This run uses the ASAP7 PDK with modified .lib files. The gates' delay, capacitance and power values were changed, so the results differ from those of the original ASAP7. The other PDK files (.lef, .gds, wire RC) are unchanged.

## src/rtl/dds_pkg.sv

```systemverilog
// rtl/dds_pkg.sv - shared types, defaults and frame-length helper for the DDS UART transmitter
package dds_pkg;

   localparam int DEFAULT_DATA_BITS = 8;
   localparam int DEFAULT_STOP_BITS = 1;

   typedef enum logic [2:0] {
      IDLE  = 3'd0,
      ARMED = 3'd1,
      START = 3'd2,
      DATA  = 3'd3,
      PAR   = 3'd4,
      STOP  = 3'd5
   } tx_state_e;

   // Number of bit periods (ticks) one complete frame occupies on the line.
   function automatic int frame_ticks(input int data_bits, input int stop_bits, input bit parity);
      return 1 + data_bits + (parity ? 1 : 0) + stop_bits;
   endfunction

endpackage

```

## src/rtl/dds_tx_shift.sv

```systemverilog
// rtl/dds_tx_shift.sv - load/shift register and even-parity accumulator (parity with DDS_UART_TX_PARITY_EN)
module dds_tx_shift
   import dds_pkg::*;
#(
   parameter int DATA_BITS = DEFAULT_DATA_BITS
) (
   input  logic                 clk,
   input  logic                 rst,
   input  logic                 load,
   input  logic                 shift,
   input  logic [DATA_BITS-1:0] load_data,
   output logic                 lsb,
   output logic                 next_lsb
`ifdef DDS_UART_TX_PARITY_EN
   ,
   output logic                 parity
`endif
);

   logic [DATA_BITS-1:0] shift_q, shift_d;
`ifdef DDS_UART_TX_PARITY_EN
   logic                 parity_q, parity_d;
`endif

   // Load has priority: a new word replaces whatever is left of the previous one.
   always_comb begin
      shift_d = shift_q;
      if (load) begin
         shift_d = load_data;
      end else if (shift) begin
         shift_d = {1'b0, shift_q[DATA_BITS-1:1]};
      end
   end

`ifdef DDS_UART_TX_PARITY_EN
   // Parity is taken once from the word as latched, independent of shifting.
   always_comb begin
      parity_d = parity_q;
      if (load) begin
         parity_d = ^load_data;
      end
   end
`endif

   // Register update.
   always_ff @(posedge clk) begin
      if (rst) begin
         shift_q <= '0;
`ifdef DDS_UART_TX_PARITY_EN
         parity_q <= 1'b0;
`endif
      end else begin
         shift_q <= shift_d;
`ifdef DDS_UART_TX_PARITY_EN
         parity_q <= parity_d;
`endif
      end
   end

   assign lsb      = shift_q[0];
   assign next_lsb = shift_q[1];
`ifdef DDS_UART_TX_PARITY_EN
   assign parity   = parity_q;
`endif

endmodule

```

## src/rtl/dds_uart_tx.sv

```systemverilog
// rtl/dds_uart_tx.sv - tick-paced UART transmitter FSM and handshake (parity with DDS_UART_TX_PARITY_EN)
module dds_uart_tx
   import dds_pkg::*;
#(
   parameter int DATA_BITS = DEFAULT_DATA_BITS,
   parameter int STOP_BITS = DEFAULT_STOP_BITS
) (
   input  logic                 clk,
   input  logic                 rst,
   input  logic                 tick,
   input  logic [DATA_BITS-1:0] tx_data,
   input  logic                 tx_valid,
   output logic                 tx_ready,
   output logic                 txd,
   output logic                 busy
);

   localparam logic [3:0] LAST_BIT  = 4'(DATA_BITS - 1);
   localparam logic       LAST_STOP = 1'(STOP_BITS - 1);

   tx_state_e  state_q, state_d;
   logic       txd_q, txd_d;
   logic       busy_q, busy_d;
   logic [3:0] bit_cnt_q, bit_cnt_d;
   logic       stop_cnt_q, stop_cnt_d;
   logic       pend_q, pend_d;

   logic       final_stop;
   logic       xfer;
   logic       shift;
   logic       sh_lsb;
   logic       sh_next;
`ifdef DDS_UART_TX_PARITY_EN
   logic       sh_parity;
`endif

   // A word can be taken while idle, or during the last stop bit so the next
   // frame can follow without an idle gap.
   assign final_stop = (state_q == STOP) && (stop_cnt_q == LAST_STOP);
   assign tx_ready   = !rst && ((state_q == IDLE) || (final_stop && !pend_q));
   assign xfer       = tx_valid && tx_ready;

   dds_tx_shift #(
      .DATA_BITS (DATA_BITS)
   ) u_shift (
      .clk       (clk),
      .rst       (rst),
      .load      (xfer),
      .shift     (shift),
      .load_data (tx_data),
      .lsb       (sh_lsb),
      .next_lsb  (sh_next)
`ifdef DDS_UART_TX_PARITY_EN
      ,
      .parity    (sh_parity)
`endif
   );

   // Next-state and line value; everything except the handshake advances only on tick.
   always_comb begin
      state_d    = state_q;
      txd_d      = txd_q;
      bit_cnt_d  = bit_cnt_q;
      stop_cnt_d = stop_cnt_q;
      pend_d     = pend_q;
      shift      = 1'b0;
      case (state_q)
         IDLE: begin
            txd_d = 1'b1;
            if (xfer) begin
               state_d = ARMED;
            end
         end
         ARMED: begin
            if (tick) begin
               state_d = START;
               txd_d   = 1'b0;
            end
         end
         START: begin
            if (tick) begin
               state_d   = DATA;
               txd_d     = sh_lsb;
               bit_cnt_d = '0;
            end
         end
         DATA: begin
            if (tick) begin
               if (bit_cnt_q != LAST_BIT) begin
                  shift     = 1'b1;
                  txd_d     = sh_next;
                  bit_cnt_d = bit_cnt_q + 4'd1;
               end else begin
`ifdef DDS_UART_TX_PARITY_EN
                  state_d = PAR;
                  txd_d   = sh_parity;
`else
                  state_d    = STOP;
                  txd_d      = 1'b1;
                  stop_cnt_d = 1'b0;
`endif
               end
            end
         end
`ifdef DDS_UART_TX_PARITY_EN
         PAR: begin
            if (tick) begin
               state_d    = STOP;
               txd_d      = 1'b1;
               stop_cnt_d = 1'b0;
            end
         end
`endif
         STOP: begin
            if (tick) begin
               if (stop_cnt_q != LAST_STOP) begin
                  stop_cnt_d = stop_cnt_q + 1'b1;
               end else if (pend_q || xfer) begin
                  // A word taken on this same edge starts directly rather than being parked.
                  state_d = START;
                  txd_d   = 1'b0;
                  pend_d  = 1'b0;
               end else begin
                  state_d = IDLE;
               end
            end else if (xfer) begin
               pend_d = 1'b1;
            end
         end
         default: begin
            state_d = IDLE;
            txd_d   = 1'b1;
         end
      endcase
      busy_d = (state_d != IDLE) || pend_d;
   end

   // State register; reset aborts any frame and drops a pending word.
   always_ff @(posedge clk) begin
      if (rst) begin
         state_q    <= IDLE;
         txd_q      <= 1'b1;
         busy_q     <= 1'b0;
         bit_cnt_q  <= '0;
         stop_cnt_q <= 1'b0;
         pend_q     <= 1'b0;
      end else begin
         state_q    <= state_d;
         txd_q      <= txd_d;
         busy_q     <= busy_d;
         bit_cnt_q  <= bit_cnt_d;
         stop_cnt_q <= stop_cnt_d;
         pend_q     <= pend_d;
      end
   end

   assign txd  = txd_q;
   assign busy = busy_q;

endmodule

```

## config.mk

```make
export PLATFORM = asap7
export DESIGN_NAME = dds_uart_tx
export DESIGN_NICKNAME = d
export VERILOG_FILES = /design/src/rtl/dds_pkg.sv /design/src/rtl/dds_tx_shift.sv /design/src/rtl/dds_uart_tx.sv
export SDC_FILE = /design/constraint.sdc
export NUM_CORES = 1
export LEC_CHECK = 0
export ABC_CLOCK_PERIOD_IN_PS = 255
export BUFFER_PORTS_ARGS = -buffer_cell BUFx2_ASAP7_75t_R
export CORE_MARGIN = 1
export CORE_UTILIZATION = 50
export CORNER = TC
export DETAILED_ROUTE_END_ITERATION = 12
export PLACE_DENSITY = 0.75
export SLEW_MARGIN = 20
export SYNTH_ARGS = -nofsm -noshare
export SYNTH_HDL_FRONTEND = slang
export SYNTH_HIERARCHICAL = 1
export SYNTH_MINIMUM_KEEP_SIZE = 0
export SYNTH_SLANG_ARGS = --single-unit
export TC_NLDM_LIB_FILES = /design/modified/asap7sc7p5t_AO_RVT_TT_nldm_211120.lib /design/modified/asap7sc7p5t_INVBUF_RVT_TT_nldm_220122.lib /design/modified/asap7sc7p5t_OA_RVT_TT_nldm_211120.lib /design/modified/asap7sc7p5t_SIMPLE_RVT_TT_nldm_211120.lib /design/modified/asap7sc7p5t_SEQ_RVT_TT_nldm_220123.lib
```

## constraint.sdc

```tcl
# times in ps, capacitances in fF
create_clock -name clk -period 255 [get_ports clk]
set_input_delay 12.75 -clock clk [delete_from_list [all_inputs] [get_ports clk]]
set_output_delay 12.75 -clock clk [all_outputs]
set_load 3 [all_outputs]
```

## asap7_excerpts/config.mk

```make
# From asap7/config.mk (excerpt)
# A value set with ?= is a default, which the design's own settings replace.
export DONT_USE_CELLS          = *x1p*_ASAP7* *xp*_ASAP7*
export DONT_USE_CELLS          += SDF* ICG*
export IO_PLACER_H             ?= M4
export IO_PLACER_V             ?= M5
export MIN_ROUTING_LAYER       ?= M2
export MIN_CLK_ROUTING_LAYER   ?= M4
export MAX_ROUTING_LAYER       ?= M7
```

## asap7_excerpts/tech.lef

```lef
# From asap7/lef/asap7_tech_1x_201209.lef (excerpt)
LAYER M2
  TYPE ROUTING ;
  DIRECTION HORIZONTAL ;
  WIDTH 0.018 ;
  PITCH 0.045 0.036 ;
END M2
LAYER M3
  TYPE ROUTING ;
  DIRECTION VERTICAL ;
  PITCH 0.036 ;
  WIDTH 0.018 ;
END M3
LAYER M4
  TYPE ROUTING ;
  DIRECTION HORIZONTAL ;
  PITCH 0.048 ;
  WIDTH 0.024 ;
END M4
LAYER M5
  TYPE ROUTING ;
  DIRECTION VERTICAL ;
  PITCH 0.048 ;
  WIDTH 0.024 ;
END M5
LAYER M6
  TYPE ROUTING ;
  DIRECTION HORIZONTAL ;
  PITCH 0.064 ;
  WIDTH 0.032 ;
END M6
LAYER M7
  TYPE ROUTING ;
  DIRECTION VERTICAL ;
  PITCH 0.064 ;
  WIDTH 0.032 ;
  TYPE ROUTING ;
  DIRECTION VERTICAL ;
END M7
# From asap7/lef/asap7sc7p5t_28_R_1x_220121a.lef (excerpt)
SITE asap7sc7p5t
  CLASS CORE ;
  SIZE 0.054 BY 0.270 ;
END asap7sc7p5t
```

## asap7_excerpts/setRC.tcl

```tcl
# From asap7/setRC.tcl (excerpt)
# kohm/um and fF/um, for estimates until the routed wires are extracted.
set_layer_rc -layer M2 -resistance 4.62311E-02 -capacitance 1.84542E-01
set_layer_rc -layer M3 -resistance 3.63251E-02 -capacitance 1.53955E-01
set_layer_rc -layer M4 -resistance 2.03083E-02 -capacitance 1.89434E-01
set_layer_rc -layer M5 -resistance 1.93005E-02 -capacitance 1.71593E-01
set_layer_rc -layer M6 -resistance 1.18619E-02 -capacitance 1.76146E-01
set_layer_rc -layer M7 -resistance 1.25311E-02 -capacitance 1.47030E-01
set_wire_rc -signal -resistance 3.23151E-02 -capacitance 1.73323E-01
set_wire_rc -clock -resistance 5.13971E-02 -capacitance 1.44549E-01
```

## asap7_excerpts/modified/cells.lib

```liberty
/* Modified .lib (not the original ASAP7 values) */
/* Excerpt of the modified library that the flow read. Cells: for some kinds of gate, the type with
   the most instances after synthesis of the first run. Some cells of the worst setup path after
   layout of the first run are included. Delay tables are given for some arcs of that path, cut to
   the rows and columns near its slews and loads. Further tables are examples, with their first few
   index points only. All files have the units and conditions of the first. Everything else is left
   out. */
/* /design/modified/asap7sc7p5t_AO_RVT_TT_nldm_211120.lib (modified) */
library (asap7sc7p5t_AO_RVT_TT_nldm_211120) {
  delay_model : table_lookup;
  capacitive_load_unit (1,ff);
  leakage_power_unit : "1pW";
  time_unit : "1ps";
  voltage_unit : "1V";
  nom_voltage : 0.7;
  lu_table_template (delay_template_7x7_x1) {
    variable_1 : input_net_transition;
    variable_2 : total_output_net_capacitance;
  }
  power_lut_template (power_template_7x7_x1) {
    variable_1 : input_transition_time;
    variable_2 : total_output_net_capacitance;
  }
  cell (AO21x1_ASAP7_75t_R) {
    area : 0.08748;
    leakage_power () {
      value : 106.773;
    }
    pin (Y) {
      direction : output;
      function : "(A1 * A2) + (B)";
      internal_power () {
        related_pin : "B";
        when : "(!A1 * !A2)";
        rise_power (power_template_7x7_x1) {
          index_1 ("5, 10");
          index_2 ("0.72, 1.44");
          values ( \
            "0.106126, 0.110382", \
            "0.101758, 0.105774" \
          );
        }
      }
    }
    pin (A1) {
      direction : input;
      capacitance : 0.745074;
      rise_capacitance : 0.745074;
      fall_capacitance : 0.733622;
    }
    pin (A2) {
      direction : input;
      capacitance : 0.763827;
      rise_capacitance : 0.763827;
      fall_capacitance : 0.763277;
    }
    pin (B) {
      direction : input;
      capacitance : 0.764788;
      rise_capacitance : 0.756443;
      fall_capacitance : 0.764788;
    }
  }
  cell (AOI21x1_ASAP7_75t_R) {
    area : 0.11664;
    pin (Y) {
      direction : output;
      function : "(!A1 * !B) + (!A2 * !B)";
      timing () {
        related_pin : "A2";
        timing_sense : negative_unate;
        timing_type : combinational;
        cell_rise (delay_template_7x7_x1) {
          index_1 ("20, 40");
          index_2 ("0.36, 0.72");
          values ( \
            "12.7185, 14.3986", \
            "15.9878, 18.0299" \
          );
        }
      }
    }
    pin (A1) {
      direction : input;
      capacitance : 1.49078;
      rise_capacitance : 1.47243;
      fall_capacitance : 1.49078;
    }
    pin (A2) {
      direction : input;
      capacitance : 1.29081;
      rise_capacitance : 1.29081;
      fall_capacitance : 1.2897;
    }
    pin (B) {
      direction : input;
      capacitance : 1.52006;
      rise_capacitance : 1.52006;
      fall_capacitance : 1.51742;
    }
  }
}
/* /design/modified/asap7sc7p5t_INVBUF_RVT_TT_nldm_220122.lib (modified) */
library (asap7sc7p5t_INVBUF_RVT_TT_nldm_211120) {
  lu_table_template (delay_template_7x7_x1) {
    variable_1 : input_net_transition;
    variable_2 : total_output_net_capacitance;
  }
  cell (BUFx6f_ASAP7_75t_R) {
    area : 0.1458;
    leakage_power () {
      value : 290.583;
    }
    pin (Y) {
      direction : output;
      function : "A";
      timing () {
        related_pin : "A";
        timing_sense : positive_unate;
        timing_type : combinational;
        cell_fall (delay_template_7x7_x1) {
          index_1 ("5, 10, 20, 40");
          index_2 ("2.88, 5.76, 11.52");
          values ( \
            "13.4774, 15.3887, 18.5845", \
            "15.0329, 16.9458, 20.1481", \
            "18.0713, 19.9571, 23.1597", \
            "23.1826, 25.162, 28.4758" \
          );
        }
      }
    }
    pin (A) {
      direction : input;
      capacitance : 1.40736;
      rise_capacitance : 1.40598;
      fall_capacitance : 1.40736;
    }
  }
  cell (INVx1_ASAP7_75t_R) {
    area : 0.04374;
    leakage_power () {
      value : 40.4155;
    }
    pin (Y) {
      direction : output;
      function : "!A";
    }
    pin (A) {
      direction : input;
      capacitance : 0.619928;
      rise_capacitance : 0.619928;
      fall_capacitance : 0.619647;
    }
  }
  cell (INVx2_ASAP7_75t_R) {
    area : 0.05832;
    pin (Y) {
      direction : output;
      function : "!A";
      timing () {
        related_pin : "A";
        timing_sense : negative_unate;
        timing_type : combinational;
        cell_fall (delay_template_7x7_x1) {
          index_1 ("20, 40");
          index_2 ("1.44, 2.88, 5.76");
          values ( \
            "8.25178, 11.1606, 15.5718", \
            "10.8358, 14.8562, 20.8391" \
          );
        }
      }
    }
    pin (A) {
      direction : input;
      capacitance : 1.19281;
      rise_capacitance : 1.19281;
      fall_capacitance : 1.19161;
    }
  }
}
/* /design/modified/asap7sc7p5t_OA_RVT_TT_nldm_211120.lib (modified) */
library (asap7sc7p5t_OA_RVT_TT_nldm_211120) {
  lu_table_template (delay_template_7x7_x1) {
    variable_1 : input_net_transition;
    variable_2 : total_output_net_capacitance;
  }
  cell (OAI21x1_ASAP7_75t_R) {
    area : 0.11664;
    leakage_power () {
      value : 172.305;
    }
    pin (Y) {
      direction : output;
      function : "(!A1 * !A2) + (!B)";
      timing () {
        related_pin : "A2";
        timing_sense : negative_unate;
        timing_type : combinational;
        cell_fall (delay_template_7x7_x1) {
          index_1 ("20, 40");
          index_2 ("0.72, 1.44");
          values ( \
            "10.1184, 12.2833", \
            "12.7965, 15.4117" \
          );
        }
      }
    }
    pin (A1) {
      direction : input;
      capacitance : 1.07903;
      rise_capacitance : 1.07903;
      fall_capacitance : 1.06414;
    }
    pin (A2) {
      direction : input;
      capacitance : 0.923922;
      rise_capacitance : 0.923922;
      fall_capacitance : 0.923849;
    }
    pin (B) {
      direction : input;
      capacitance : 1.21317;
      rise_capacitance : 1.21109;
      fall_capacitance : 1.21317;
    }
  }
}
/* /design/modified/asap7sc7p5t_SIMPLE_RVT_TT_nldm_211120.lib (modified) */
library (asap7sc7p5t_SIMPLE_RVT_TT_nldm_211120) {
  lu_table_template (delay_template_7x7_x1) {
    variable_1 : input_net_transition;
    variable_2 : total_output_net_capacitance;
  }
  power_lut_template (power_template_7x7_x1) {
    variable_1 : input_transition_time;
    variable_2 : total_output_net_capacitance;
  }
  cell (AND2x2_ASAP7_75t_R) {
    area : 0.08748;
    pin (Y) {
      direction : output;
      function : "(A * B)";
      timing () {
        related_pin : "B";
        timing_sense : positive_unate;
        timing_type : combinational;
        cell_fall (delay_template_7x7_x1) {
          index_1 ("5, 10, 20");
          index_2 ("1.44, 2.88, 5.76");
          values ( \
            "16.5366, 19.2288, 23.838", \
            "18.0072, 20.7143, 25.3209", \
            "21.2041, 23.8936, 28.5129" \
          );
        }
      }
    }
    pin (A) {
      direction : input;
      capacitance : 0.579991;
      rise_capacitance : 0.579991;
      fall_capacitance : 0.564124;
    }
    pin (B) {
      direction : input;
      capacitance : 0.631586;
      rise_capacitance : 0.63123;
      fall_capacitance : 0.631586;
    }
  }
  cell (AND3x1_ASAP7_75t_R) {
    area : 0.08748;
    leakage_power () {
      value : 77.5852;
    }
    pin (Y) {
      direction : output;
      function : "(A * B * C)";
    }
    pin (A) {
      direction : input;
      capacitance : 0.707706;
      rise_capacitance : 0.706922;
      fall_capacitance : 0.707706;
    }
    pin (B) {
      direction : input;
      capacitance : 0.663618;
      rise_capacitance : 0.663618;
      fall_capacitance : 0.649321;
    }
    pin (C) {
      direction : input;
      capacitance : 0.662748;
      rise_capacitance : 0.662748;
      fall_capacitance : 0.647132;
    }
  }
  cell (NAND2x1_ASAP7_75t_R) {
    area : 0.08748;
    leakage_power () {
      value : 96.7096;
    }
    pin (Y) {
      direction : output;
      function : "(!A) + (!B)";
      timing () {
        related_pin : "B";
        timing_sense : negative_unate;
        timing_type : combinational;
        cell_rise (delay_template_7x7_x1) {
          index_1 ("10, 20, 40");
          index_2 ("1.44, 2.88");
          values ( \
            "12.6419, 18.2806", \
            "16.1087, 21.7454", \
            "21.6118, 28.6908" \
          );
        }
      }
      internal_power () {
        related_pin : "B";
        rise_power (power_template_7x7_x1) {
          index_1 ("5, 10, 20");
          index_2 ("0.72, 1.44");
          values ( \
            "0.24043, 0.249994", \
            "0.230971, 0.238464", \
            "0.221614, 0.227316" \
          );
        }
      }
    }
    pin (A) {
      direction : input;
      capacitance : 1.02979;
      rise_capacitance : 1.02979;
      fall_capacitance : 0.99213;
    }
    pin (B) {
      direction : input;
      capacitance : 1.02994;
      rise_capacitance : 1.0284;
      fall_capacitance : 1.02994;
    }
  }
  cell (NOR2x1_ASAP7_75t_R) {
    area : 0.08748;
    leakage_power () {
      value : 81.2422;
    }
    pin (Y) {
      direction : output;
      function : "(!A * !B)";
      timing () {
        related_pin : "A";
        timing_sense : negative_unate;
        timing_type : combinational;
        cell_rise (delay_template_7x7_x1) {
          index_1 ("5, 10");
          index_2 ("0.72, 1.44");
          values ( \
            "9.59102, 12.4904", \
            "11.1448, 14.0671" \
          );
        }
      }
    }
    pin (A) {
      direction : input;
      capacitance : 1.08147;
      rise_capacitance : 1.04084;
      fall_capacitance : 1.08147;
    }
    pin (B) {
      direction : input;
      capacitance : 1.09855;
      rise_capacitance : 1.09855;
      fall_capacitance : 1.09589;
    }
  }
  cell (OR3x1_ASAP7_75t_R) {
    area : 0.08748;
    leakage_power () {
      value : 97.7986;
    }
    pin (Y) {
      direction : output;
      function : "(A) + (B) + (C)";
      timing () {
        related_pin : "A";
        timing_sense : positive_unate;
        timing_type : combinational;
        cell_fall (delay_template_7x7_x1) {
          index_1 ("5, 10");
          index_2 ("1.44, 2.88, 5.76");
          values ( \
            "43.4238, 52.2148, 67.423", \
            "44.9643, 53.7274, 68.9739" \
          );
        }
      }
    }
    pin (A) {
      direction : input;
      capacitance : 0.627;
      rise_capacitance : 0.627;
      fall_capacitance : 0.624777;
    }
    pin (B) {
      direction : input;
      capacitance : 0.586246;
      rise_capacitance : 0.574248;
      fall_capacitance : 0.586246;
    }
    pin (C) {
      direction : input;
      capacitance : 0.586549;
      rise_capacitance : 0.573431;
      fall_capacitance : 0.586549;
    }
  }
}
/* /design/modified/asap7sc7p5t_SEQ_RVT_TT_nldm_220123.lib (modified) */
library (asap7sc7p5t_SEQ_RVT_TT_nldm_220123) {
  lu_table_template (delay_template_7x7) {
    variable_1 : input_net_transition;
    variable_2 : total_output_net_capacitance;
  }
  power_lut_template (passive_power_template_7x1) {
    variable_1 : input_transition_time;
  }
  cell (DFFHQNx1_ASAP7_75t_R) {
    area : 0.2916;
    leakage_power () {
      value : 188.384;
    }
    pin (QN) {
      direction : output;
      function : "IQN";
    }
    pin (CLK) {
      direction : input;
      capacitance : 0.640894;
      rise_capacitance : 0.64053;
      fall_capacitance : 0.640894;
      internal_power () {
        when : "(!D * !QN)";
        fall_power (passive_power_template_7x1) {
          index_1 ("5, 10");
          values ( \
            "0.981261, 0.975393" \
          );
        }
      }
    }
    pin (D) {
      direction : input;
      capacitance : 0.75441;
      rise_capacitance : 0.75441;
      fall_capacitance : 0.750203;
    }
    ff (IQN,IQNN) {
      clocked_on : "CLK";
      next_state : "!D";
    }
  }
  cell (DFFHQNx2_ASAP7_75t_R) {
    area : 0.30618;
    pin (QN) {
      direction : output;
      function : "IQN";
      timing () {
        related_pin : "CLK";
        timing_sense : non_unate;
        timing_type : rising_edge;
        cell_rise (delay_template_7x7) {
          index_1 ("20, 40, 80");
          index_2 ("1.44, 2.88, 5.76");
          values ( \
            "47.2926, 51.8437, 58.9866", \
            "51.6386, 56.1794, 63.3272", \
            "57.6524, 62.2059, 69.3533" \
          );
        }
      }
    }
    pin (CLK) {
      direction : input;
      capacitance : 0.64106;
      rise_capacitance : 0.64106;
      fall_capacitance : 0.640597;
    }
    pin (D) {
      direction : input;
      capacitance : 0.754689;
      rise_capacitance : 0.754689;
      fall_capacitance : 0.75043;
    }
    ff (IQN,IQNN) {
      clocked_on : "CLK";
      next_state : "!D";
    }
  }
}
```

Results with the modified .lib:
Use of the excerpt's cells after synthesis of the first run

Instances and area:

| cell                          | count | area of all instances (µm²) |
|---|---|---|
| NAND2x1                       | 19    | 1.662 |
| DFFHQNx1                      | 18    | 5.249 |
| INVx1                         | 17    | 0.744 |
| AO21x1                        | 9     | 0.787 |
| AND3x1                        | 8     | 0.700 |
| AND2x2                        | 7     | 0.612 |
| OR3x1                         | 6     | 0.525 |
| AOI21x1                       | 3     | 0.350 |
| OAI21x1                       | 3     | 0.350 |
| NOR2x1                        | 3     | 0.262 |
| BUFx6f                        | 2     | 0.292 |
| INVx2                         | 2     | 0.117 |
| types not in the excerpt (15) | 27    | 3.412 |
| all cells                     | 124   | 15.061 |

Worst setup path after layout of the first run, arc by arc

With extracted wires. A load is pins plus wire; the timer also models wire resistance, so a delay can differ from the table's value at that load.

Path kind: flip-flop to flip-flop
Clock arrival at the launching flip-flop: 41.6 ps

Arcs:

| cell     | timing arc | edges        | wire delay to the input (ps) | input slew (ps) | output load (fF) | cell delay (ps) | arrival at the output (ps) |
|---|---|---|---|---|---|---|---|
| DFFHQNx2 | CLK to QN  | rise to rise | 0.0                          | 33.2            | 3.13             | 55.2            | 96.8 |
| INVx2    | A to Y     | rise to fall | 0.2                          | 23.9            | 3.82             | 13.3            | 110.3 |
| NAND2x1  | B to Y     | fall to rise | 0.3                          | 16.1            | 1.69             | 15.6            | 126.3 |
| OAI21x1  | A2 to Y    | rise to fall | 0.2                          | 23.9            | 0.69             | 10.5            | 137.0 |
| AND3x1   | C to Y     | fall to fall | 0.1                          | 12.6            | 1.42             | 17.8            | 154.9 |
| AND2x2   | B to Y     | fall to fall | 0.1                          | 11.4            | 4.87             | 24.1            | 179.0 |
| BUFx6f   | A to Y     | fall to fall | 0.4                          | 19.4            | 4.76             | 18.8            | 198.2 |
| OR3x1    | A to Y     | fall to fall | 1.1                          | 9.9             | 1.55             | 45.5            | 244.9 |
| AOI21x1  | A2 to Y    | fall to rise | 0.2                          | 26.4            | 0.66             | 15.2            | 260.3 |
| BUFx2    | A to Y     | rise to rise | 0.0                          | 16.1            | 0.82             | 16.6            | 276.9 |

Arrival time: 277.0 ps
Data required time: 288.8 ps
Slack: 11.8 ps

Results with the modified .lib:
==> metrics.md, run 1 <==
| Metric | Value |
|---|---|
| Worst skew pair latency | `42 ps` |
| Min Hold Slack | `2.646 ps` |
| Via count | `1,164` |
| Syn_nets | `136` |
| Total GRT Usage | `6.293%` |
| Final net count | `164` |
| Crit-path slowest cell | `DFFHQNx2` |
| PwrDens | `14,780 nW/um2` |
| First-pass GRT wire length | `461 um` |
| Hold path depth | `4` |
| Worst hold start | `tx_data[7]` |
| CP cell instances | `INVx2, NAND2x1, OAI21x1, AND3x1, AND2x2, BUFx6f, OR3x1, AOI21x1, BUFx2` |
| Final setup fails | `0` |
| Switching Share | `22.86%` |
| Effective utilization at floorplan | `51.14%` |
| Total core area | `29.45 um2` |
| Maximum fanout along the worst path | `6` |
| GP Congestion | `0.4973` |
| Die X | `7.488 um` |
| Rel. slew slack | `83.95%` |
| Pre-antenna DRT Iters | `2` |
| Residual DRC count | `0` |
| # diodes | `0` |
| DRT antenna net count | `0` |
| WL/cell | `1.414 um` |
| Clock slew seen by the registers of the worst setup and hold paths | `35 ps` |
| Cell Int Power | `0.2071 mW` |
| Hold Path Sink | `u_shift/shift_q[7]$_SDFFE_PP0P_` |
| Crit Path Class | `reg2reg` |
| Post-synth ARST share | `0%` |
| Worst-margin pin slew | `51.37 ps` |
| Psw | `0.06137 mW` |
| Clk pwr share | `21.1%` |
| Postcts setup bufs | `0` |
| Final slew viol count | `0` |
| Flop pwr share | `58.6%` |
| Worst Path Buf+Inv | `3` |
| M4 usage | `1.668%` |
| Minimum clock period | `243.2 ps` |
| Synthesized area per cell | `0.1215 um2` |
| M3 Track Usage GR | `11.99%` |
| Vias in the first global route | `1,119` |
| Largest stage delay, worst path | `55 ps` |
| R2R Path End | `u_shift/shift_q[7]$_SDFFE_PP0P_` |
| Synth Instances | `124` |
| Post-detail-place hpwl | `213 um` |
| Worst vdd ir | `8.950 mV` |
| #FFs+latches synth | `18` |
| Vias per std cell | `6.094` |
| Fin crit share | `95.38%` |
| Cell accounting for the most synthesized area | `DFFHQNx1` |
| Cell with the most instances after synthesis | `NAND2x1` |
| Gr busiest metal | `M2` |
| CP Data Arrival Time | `277 ps` |
| Wire length after detailed routing | `270 um` |
| Post-synth top cells | `19 x NAND2x1, 18 x DFFHQNx1, 17 x INVx1, 9 x AO21x1, 8 x AND3x1` |
| Clock H-tree levels | `1` |
| F_max | `4.111 GHz` |
| Cell row count | `20` |
| RR Startpoint | `state_q[2]$_SDFF_PP0_` |
| Yosys cell types | `27` |
| Critical Path Sink Type | `flop` |
| CTS tree | `done` |
| Leak pwr | `14.18 nW` |
| RSZ-0062 raised after global routing | `false` |
| Hold Vio Cnt, Final | `0` |
| R2R depth | `9` |
| Max_cap viols | `0` |
| Clk_skew | `4.171 ps` |
| IO buf count | `14` |
| Pwr Total | `0.2685 mW` |
| CTS Buffer Depth | `2` |
| Status | `complete, no violations` |
| Pin count of the biggest net entering global routing | `11` |
| Top_reg_cell synth | `DFFHQNx1` |
| Layout area overhead | `20.62%` |
| Total clock sinks | `18` |
| CP required | `289 ps` |
| M2 usage | `13.91%` |
| GR Overflow Total | `0` |
| DIE HEIGHT | `7.488 um` |
| HP Class | `in2reg` |
| DRT iter0 DRCs | `44` |
| Comb power frac | `20.4%` |
| Post-synthesis sequential area ratio | `34.85%` |
| Synth Warn # | `33` |
| Startpoint type of the worst setup path | `flop` |
| CTS root buf | `BUFx2` |
| Total CTS buffers | `3` |
| Fraction of layout cells with a size suffix above 1 | `39.74%` |
| IO Count | `15` |
| Die ar. | `56.07 um2` |
| Kind of cell adding the most delay to the critical path | `simple AND/OR/NAND/NOR gates` |
| Yosys top cell area share | `34.85%` |
| Flop2flop setup slack | `12 ps` |
| Cell area after synthesis | `15.06 um2` |
| Ranking of synthesized cells by area | `DFFHQNx1 35%, NAND2x1 11%, AO21x1 5.2%, AO32x2 5.2%, INVx1 4.9%` |
-- per-layer routing --
metal | part of all wire [%] | vias to the layer above | wire (um)
M1 | - | 473 | -
M2 | 38 | 621 | 102
M3 | 49 | 54 | 132
M4 | 8.1 | 16 | 22
M5 | 4.8 | 0 | 13
M6 | 0 | 0 | 0
M7 | 0 | - | 0
-- sequential cells by signal (all words and copies together), names as in the netlist --
name and count:
bit_cnt_q 4, busy 1, pend_q 1, state_q 3, txd 1, u_shift/shift_q 8
-- tightest hold or removal path, stage by stage --
cell and delay (ps):
BUFx2 13, NAND2x1 10, AOI21x1 10, BUFx2 15
-- area by class of cell --
cell class / count / area [um2]
clock buffer: 3 / 0.2187
tap: 40 / 1.166
fill: 171 / 11.28
multi-input combinational: 81 / 8.281
timing repair buffer: 28 / 2.231
sequential: 18 / 5.263
clock inverter: 1 / 0.05832
inverter: 20 / 0.9477
-- layout by cell type (no fill, tap or decap) --
master / instances
AO221x2: 1
OR4x1: 4
AO221x1: 2
NAND3x2: 1
INVx1: 17
AO21x1: 9
AND2x2: 7
AOI21x1: 3
INVx2: 3
OA21x2: 2
NAND2x2: 1
INVx4: 1
BUFx6f: 1
DFFHQNx1: 17
OR3x1: 6
OR2x2: 1
OA211x2: 2
BUFx2: 22
AO32x2: 6
OR3x2: 1
BUFx3: 8
OR2x6: 1
OAI21x1: 3
NAND2x1: 19
AND3x1: 8
DFFHQNx2: 1
NOR2x1: 3
OA22x2: 1
-- kinds of logic (layout without fill, tap and decap cells) --
logic type	Yosys count	in the layout	share of synthesized area (%)
DFF	18	18	34.85
buffers and inverters	25	52	10.16
and+or+nand+nor	52	52	33.01
AOI/OAI and AO/OA	29	29	21.97
-- through the flow --
step                      util, %  setup WS (ps)  TNS, ps  instances  area [um2]
after global placement      59.50          19.14        0        182       17.53
after CTS                   61.68          8.725        0        191       18.17
final                       61.68          11.78        0        191       18.17
after detailed placement    59.50          15.11        0        182       17.53
after floorplan                 -         -1.367   -1.367        124       15.10
after global routing        61.68          3.340        0        191       18.17
-- power groups by stage --
| stage | clock network [mW] | registers [mW] | logic (mW) |
|---|---|---|---|
| floorplan | 0 | 0.163 | 0.0412 |
| global placement | 0 | 0.164 | 0.0521 |
| detailed placement | 0 | 0.164 | 0.0526 |
| CTS | 0.0568 | 0.157 | 0.0547 |
| global route | 0.0596 | 0.158 | 0.0566 |
| finish | 0.0566 | 0.157 | 0.0547 |
-- worst max-delay path by stage --
stage | startpoint | end | slack [ps] | cells past startpoint
final | state_q[2]$_SDFF_PP0_ | u_shift/shift_q[7]$_SDFFE_PP0P_ | 12 | 9
after global routing | state_q[2]$_SDFF_PP0_ | u_shift/shift_q[7]$_SDFFE_PP0P_ | 3 | 9
after CTS | state_q[2]$_SDFF_PP0_ | u_shift/shift_q[7]$_SDFFE_PP0P_ | 9 | 9
after detailed placement | state_q[1]$_SDFF_PP0_ | busy$_SDFF_PP0_ | 15 | 5
after global placement | state_q[1]$_SDFF_PP0_ | busy$_SDFF_PP0_ | 19 | 5
after floorplan | bit_cnt_q[0]$_SDFFE_PP0P_ | u_shift/shift_q[7]$_SDFFE_PP0P_ | -1 | 5
-- timing repair --
| action | in CTS | in global routing |
|---|---|---|
| endpoints found under the hold margin | 3 | 0 |
| resized for setup | 0 | 0 |
| hold buffers | 5 | 0 |
| setup endpoints to repair | 0 | 1 |
(Power assumes the default switching activity.)
==> run 2: changes to the inputs <==
--- a/config.mk
+++ b/config.mk
@@ -11,7 +11,7 @@
 export CORE_UTILIZATION = 50
 export CORNER = TC
 export DETAILED_ROUTE_END_ITERATION = 12
-export PLACE_DENSITY = 0.75
+export PLACE_DENSITY_LB_ADDON = 0.2
 export SLEW_MARGIN = 20
 export SYNTH_ARGS = -nofsm -noshare
 export SYNTH_HDL_FRONTEND = slang
Results with the modified .lib:
==> run 2 against run 1 <==
  * Worst setup slack worse by 2.7 ps
  * Final cell count stayed put
  * Critical path depth is 4 lower
  * Highest routed layer unchanged
  * Hold slack better by 0.15 ps
  * Cell area is 0.16% lower
  * Critical endpoint unchanged
  * Sequential power hardly changed
  * Die area stayed put
==> metrics.md, run 2 (synthesis results as in run 1) <==
| Metric | Value |
|---|---|
| Status | `complete, no violations` |
| Postcts setup bufs | `0 (unchanged)` |
| R2R Path End | `u_shift/shift_q[7]$_SDFFE_PP0P_` |
| Register with the most flip-flops | `u_shift/shift_q` |
| Rel. slew slack | `86.65% (+2.7 points)` |
| Die ar. | `56.07 um2 (unchanged)` |
| Critical Path Sink Type | `flop` |
| Cell Int Power | `0.2070 mW (about the same)` |
| Psw | `0.06024 mW (-1.8%)` |
| Cell row count | `20 (unchanged)` |
| Die X | `7.488 um (unchanged)` |
| CP Data Arrival Time | `279 ps (+2 ps)` |
| DRT antenna net count | `0 (unchanged)` |
| Post-detail-place hpwl | `211.4 um (-0.75%)` |
| Effective utilization at floorplan | `51.14% (unchanged)` |
| # diodes | `0 (unchanged)` |
| Residual DRC count | `0 (unchanged)` |
| Total clock sinks | `18 (unchanged)` |
| R2R depth | `5 (-4)` |
| Vias in the first global route | `1,105 (-1.3%)` |
| GP Congestion | `0.4817 (-3.1%)` |
| Fraction of layout cells with a size suffix above 1 | `39.74% (unchanged)` |
| Clk_skew | `3.996 ps (-0.1741 ps)` |
| Flop2flop setup slack | `9 ps (-3 ps)` |
| Final setup fails | `0 (unchanged)` |
| Max_cap viols | `0 (unchanged)` |
| CP cell instances | `OR4x1, AND3x1, OR3x1, AOI21x1, BUFx2` |
| Total GRT Usage | `6.004% (-0.29 points)` |
| Min Hold Slack | `2.796 ps (+0.1497 ps)` |
| Via count | `1,117 (-4.0%)` |
| Worst vdd ir | `8.049 mV (-10%)` |
| DRT iter0 DRCs | `36 (-18%)` |
| Vias per std cell | `5.848 (-4.0%)` |
| Clock H-tree levels | `1 (unchanged)` |
| Total core area | `29.45 um2 (unchanged)` |
| Pre-antenna DRT Iters | `4 (+2)` |
| Wire length after detailed routing | `259 um (-4.1%)` |
| Worst hold start | `tx_data[0]` |
| DIE HEIGHT | `7.488 um (unchanged)` |
| Startpoint type of the worst setup path | `flop` |
| Final slew viol count | `0 (unchanged)` |
| Hold Path Sink | `u_shift/shift_q[0]$_SDFFE_PP0P_` |
| PwrDens | `14,740 nW/um2 (-0.30%)` |
| Clock slew seen by the registers of the worst setup and hold paths | `34 ps (about the same)` |
| Hold Vio Cnt, Final | `0 (unchanged)` |
| Minimum clock period | `245.9 ps (+2.721 ps)` |
| Hold path depth | `3 (-1)` |
| Crit-path slowest cell | `OR4x1` |
| Worst skew pair latency | `42 ps (about the same)` |
| IO Count | `15 (unchanged)` |
| Maximum fanout along the worst path | `5 (-1)` |
| CP required | `288 ps (about the same)` |
| Comb power frac | `20.4% (about the same)` |
| Max FFs per register | `8 (unchanged)` |
| Leak pwr | `14.21 nW (+0.26%)` |
| RSZ-0062 raised after global routing | `false` |
| Pin count of the biggest net entering global routing | `11 (unchanged)` |
| Fin crit share | `96.45% (+1.1 points)` |
| CTS tree | `done` |
| WL/cell | `1.356 um (-4.1%)` |
| Clk pwr share | `20.8% (-0.3 points)` |
| Switching Share | `22.54% (-0.32 points)` |
| Most common cell after layout, fill and taps aside | `BUFx2` |
| Fin util | `61.58% (-0.099 points)` |
| Pwr Total | `0.2673 mW (-0.46%)` |
| RR Startpoint | `bit_cnt_q[1]$_SDFFE_PP0P_` |
| Layout area overhead | `20.43%` |
| Worst-margin pin slew | `42.71 ps (-8.660 ps)` |
| IO buf count | `14 (unchanged)` |
| First-pass GRT wire length | `441 um (-4.3%)` |
| CTS Buffer Depth | `2 (unchanged)` |
| HP Class | `in2reg` |
| Largest stage delay, worst path | `64 ps (+9 ps)` |
| F_max | `4.066 GHz (-1.1%)` |
| Final net count | `164 (unchanged)` |
| Biggest regs | `u_shift/shift_q (8), bit_cnt_q (4), state_q (3)` |
| Commonest cells after routing, fill and taps aside | `20 x BUFx2, 19 x NAND2x1, 17 x INVx1, 17 x DFFHQNx1, 11 x BUFx3` |
| Total CTS buffers | `3 (unchanged)` |
| Crit Path Class | `reg2reg` |
| GR Overflow Total | `0 (unchanged)` |
| Flop pwr share | `58.8% (+0.2 points)` |
| CTS root buf | `BUFx2` |
[run 2: changes by cell type in the layout (fill, tap and decap cells not counted)]
cell / change
BUFx3: +3
BUFx2: -2
BUFx6f: -1
[run 2: per-layer routing]
metal / GRT usage (%) / wire length (um)
M7: 0 / 0
M6: 0 / 0
M5: 3.407 / 16
M4: 2.175 / 17
M3: 11.39 / 123
M2: 12.57 / 102
[run 2: layout make-up]
class	count	area, um2
timing repair buffer	28	2.202
tap	40	1.166
inverter	20	0.9477
sequential	18	5.263
clock buffer	3	0.2187
multi-input combinational	81	8.281
fill	159	11.31
clock inverter	1	0.05832
[run 2: worst max path at each step]
stage	startpoint	endpoint	slack, ps	depth (start not counted)
floorplan	bit_cnt_q[0]$_SDFFE_PP0P_	u_shift/shift_q[7]$_SDFFE_PP0P_	-1	5
global placement	state_q[1]$_SDFF_PP0_	busy$_SDFF_PP0_	19	5
detailed placement	state_q[1]$_SDFF_PP0_	busy$_SDFF_PP0_	16	5
CTS	bit_cnt_q[1]$_SDFFE_PP0P_	u_shift/shift_q[7]$_SDFFE_PP0P_	9	5
global route	bit_cnt_q[3]$_SDFFE_PP0P_	u_shift/shift_q[7]$_SDFFE_PP0P_	2	6
finish	bit_cnt_q[1]$_SDFFE_PP0P_	u_shift/shift_q[7]$_SDFFE_PP0P_	9	5
[run 2: critical path, delay by kind of cell (launching register included)]
| kind | cells | cell delay (ps) |
|---|---|---|
| compound gates | 1 | 15 |
| buf+inv | 1 | 17 |
| flops | 1 | 57 |
| simple gates | 3 | 147 |
[run 2: power groups by stage]
stage	clock (mW)	sequential, mW	combinational, mW
5_1_grt	0.0581	0.157	0.0565
4_1_cts	0.0561	0.157	0.0547
2_1_floorplan	0	0.163	0.0412
6_report	0.0556	0.157	0.0544
3_3_place_gp	0	0.164	0.0528
3_5_place_dp	0	0.164	0.0534
[run 2: per-stage QoR]
stage | cell area [um2] | setup TNS, ps | std cells | setup WS [ps]
final | 18.14 | 0 | 191 | 9.055
after global routing | 18.14 | 0 | 191 | 1.568
after CTS | 18.14 | 0 | 191 | 9.085
after detailed placement | 17.64 | 0 | 184 | 15.71
after global placement | 17.64 | 0 | 184 | 19.01
after floorplan | 15.10 | -1.367 | 124 | -1.367
[run 2: timing repair]
item,4_1_cts,5_1_grt
endpoints found under the hold margin,2,0
hold buffers,3,0
resized for setup,0,0
==> run 3: changes to the inputs <==
--- a/config.mk
+++ b/config.mk
@@ -5,7 +5,7 @@
 export SDC_FILE = /design/constraint.sdc
 export NUM_CORES = 1
 export LEC_CHECK = 0
-export ABC_CLOCK_PERIOD_IN_PS = 255
+export ABC_CLOCK_PERIOD_IN_PS = 280
 export BUFFER_PORTS_ARGS = -buffer_cell BUFx2_ASAP7_75t_R
 export CORE_MARGIN = 1
 export CORE_UTILIZATION = 50
==> constraint.sdc (replaced) <==
# times in ps, capacitances in fF
create_clock -name clk -period 280 [get_ports clk]
set_input_delay 14 -clock clk [delete_from_list [all_inputs] [get_ports clk]]
set_output_delay 14 -clock clk [all_outputs]
set_load 3 [all_outputs]
Results with the modified .lib:
==> run 3 against run 2 <==
  * Hold slack better by 1.7 ps
  * First-iteration DRC count down 22%
  * Critical path depth up 3
  * Sequential share of layout area up 1.0 points
  * Critical endpoint is now u_shift/shift_q[4]$_SDFFE_PP0P_
  * Largest cell class unchanged
==> metrics.md, run 3 (synthesis results as in run 1) <==
| Metric | Value |
|---|---|
| Status | `complete, no violations` |
| Kind of cell adding the most delay to the critical path | `simple AND/OR/NAND/NOR gates` |
| CTS tree | `done` |
| Wire length after detailed routing | `246 um (-5.0%)` |
| Worst-margin pin slew | `61.44 ps (+18.73 ps)` |
| Biggest regs | `u_shift/shift_q (8), bit_cnt_q (4), state_q (3)` |
| Pin count of the biggest net entering global routing | `11 (unchanged)` |
| IO buf count | `14 (unchanged)` |
| Total core area | `29.45 um2 (unchanged)` |
| Vias per std cell | `5.995 (+2.5%)` |
| Clock H-tree levels | `1 (unchanged)` |
| Vias in the first global route | `1,045 (-5.4%)` |
| Post-detail-place hpwl | `195.2 um (-7.7%)` |
| Max_cap viols | `0 (unchanged)` |
| Worst vdd ir | `6.094 mV (-24%)` |
| Final slew viol count | `0 (unchanged)` |
| DIE HEIGHT | `7.488 um (unchanged)` |
| Register with the most flip-flops | `u_shift/shift_q` |
| First-pass GRT wire length | `429 um (-2.7%)` |
| Startpoint type of the worst setup path | `flop` |
| Final setup fails | `0 (unchanged)` |
| Fin crit share | `96.34% (-0.11 points)` |
| IO Count | `15 (unchanged)` |
| Minimum clock period | `269.8 ps (+23.82 ps)` |
| Worst Path Buf+Inv | `2 (+1)` |
| Rel. slew slack | `80.80% (-5.9 points)` |
| Pre-antenna DRT Iters | `4 (unchanged)` |
| Total clock sinks | `18 (unchanged)` |
| CP Data Arrival Time | `309 ps (+30 ps)` |
| Hold Vio Cnt, Final | `0 (unchanged)` |
| Die X | `7.488 um (unchanged)` |
| Critical Path Sink Type | `flop` |
| RR Startpoint | `state_q[2]$_SDFF_PP0_` |
| Effective utilization at floorplan | `51.14% (unchanged)` |
| Setup crit start | `state_q[2]$_SDFF_PP0_` |
| Clk_skew | `2.893 ps (-1.103 ps)` |
| Worst hold start | `tx_data[0]` |
| Die ar. | `56.07 um2 (unchanged)` |
| # diodes | `0 (unchanged)` |
| Largest stage delay, worst path | `66 ps (+2 ps)` |
| Fraction of layout cells with a size suffix above 1 | `35.66% (-4.1 points)` |
| Leak pwr | `13.30 nW (-6.4%)` |
| Crit-path slowest cell | `DFFHQNx1` |
| CP cell instances | `INVx2, NAND2x1, OAI21x1, AND3x1, AND2x2, OR2x6, INVx4, AO32x2` |
| GR Overflow Total | `0 (unchanged)` |
| F_max | `3.707 GHz (-8.8%)` |
| Cell row count | `20 (unchanged)` |
| Max FFs per register | `8 (unchanged)` |
| Postcts setup bufs | `0 (unchanged)` |
| GP Congestion | `0.4736 (-1.7%)` |
| DRT antenna net count | `0 (unchanged)` |
| Via count | `1,097 (-1.8%)` |
| RSZ-0062 raised after global routing | `false` |
| Fin Setup TNS | `0 ps (unchanged)` |
| Commonest cells after routing, fill and taps aside | `19 x NAND2x1, 19 x BUFx2, 18 x DFFHQNx1` |
| Residual DRC count | `0 (unchanged)` |
| Maximum fanout along the worst path | `10 (+5)` |
| Final net count | `157 (-4.3%)` |
| CTS Buffer Depth | `2 (unchanged)` |
| Layout area overhead | `15.97%` |
| CP required | `319 ps (+31 ps)` |
| HP Class | `in2reg` |
| Pwr Total | `0.2368 mW (-11%)` |
| CTS root buf | `BUFx2` |
| Crit Path Class | `reg2reg` |
| PwrDens | `13,560 nW/um2 (-8.0%)` |
| Total GRT Usage | `5.854% (-0.15 points)` |
| Clock slew seen by the registers of the worst setup and hold paths | `32 ps (-2 ps)` |
| Total CTS buffers | `3 (unchanged)` |
| WL/cell | `1.344 um (-0.87%)` |
| Worst skew pair latency | `40 ps (about the same)` |
| DRT iter0 DRCs | `28 (-22%)` |
run 3: worst register-to-register path, stage by stage, from the launching register on:
cell and delay [ps]:
DFFHQNx1 66, INVx2 21, NAND2x1 14, OAI21x1 13, AND3x1 27, AND2x2 33
OR2x6 46, INVx4 10, AO32x2 39
run 3: layer usage:
metal	wire, um	global-route usage [%]	up-vias
M7	0	0	-
M6	0	0	0
M5	10	2.519	0
M4	14	2.030	13
M3	116	11.11	45
M2	104	13.04	581
M1	-	-	458
run 3: repair_timing:
| item | 4_1_cts | 5_1_grt |
|---|---|---|
| gates resized for setup | 0 | 0 |
| endpoints found under the hold margin | 2 | 0 |
| hold buffers | 2 | 0 |
run 3: path summary, 6_finish.rpt:
check,end,slack [ps],cells past startpoint
worst max register to register,u_shift/shift_q[4]$_SDFFE_PP0P_,10,8
worst max-delay path,u_shift/shift_q[4]$_SDFFE_PP0P_,10,8
worst min-delay path,u_shift/shift_q[0]$_SDFFE_PP0P_,4,3
worst min register to register,bit_cnt_q[3]$_SDFFE_PP0P_,53,2
run 3: power breakdown:
group,switching (mW),internal [mW]
Clock,0.0279,0.0195
Sequential,0.00388,0.140
Combinational,0.0205,0.0247
Total,0.0523,0.185
run 3: area by class of cell:
| class | count | area [um2] |
|---|---|---|
| multi-input cells | 81 | 8.281 |
| inverters | 20 | 0.9477 |
| repair buffers | 21 | 1.604 |
| flip-flops and latches | 18 | 5.249 |
| fillers | 153 | 11.98 |
| clock buffers | 3 | 0.2187 |
| well taps | 40 | 1.166 |
run 3: metrics by stage:
stage | util (%) | setup slack [ps] | hold WS [ps] | area, um2 | std cells
2_1_floorplan | - | 20.64 | 11.25 | 15.06 | 124
3_3_place_gp | 58.07 | 17.68 | 41.22 | 17.10 | 178
3_5_place_dp | 58.07 | 16.35 | 42.10 | 17.10 | 178
4_1_cts | 59.31 | 11.80 | 3.696 | 17.47 | 183
5_1_grt | 59.31 | 0.9825 | 2.427 | 17.47 | 183
6_report | 59.31 | 10.24 | 4.500 | 17.47 | 183
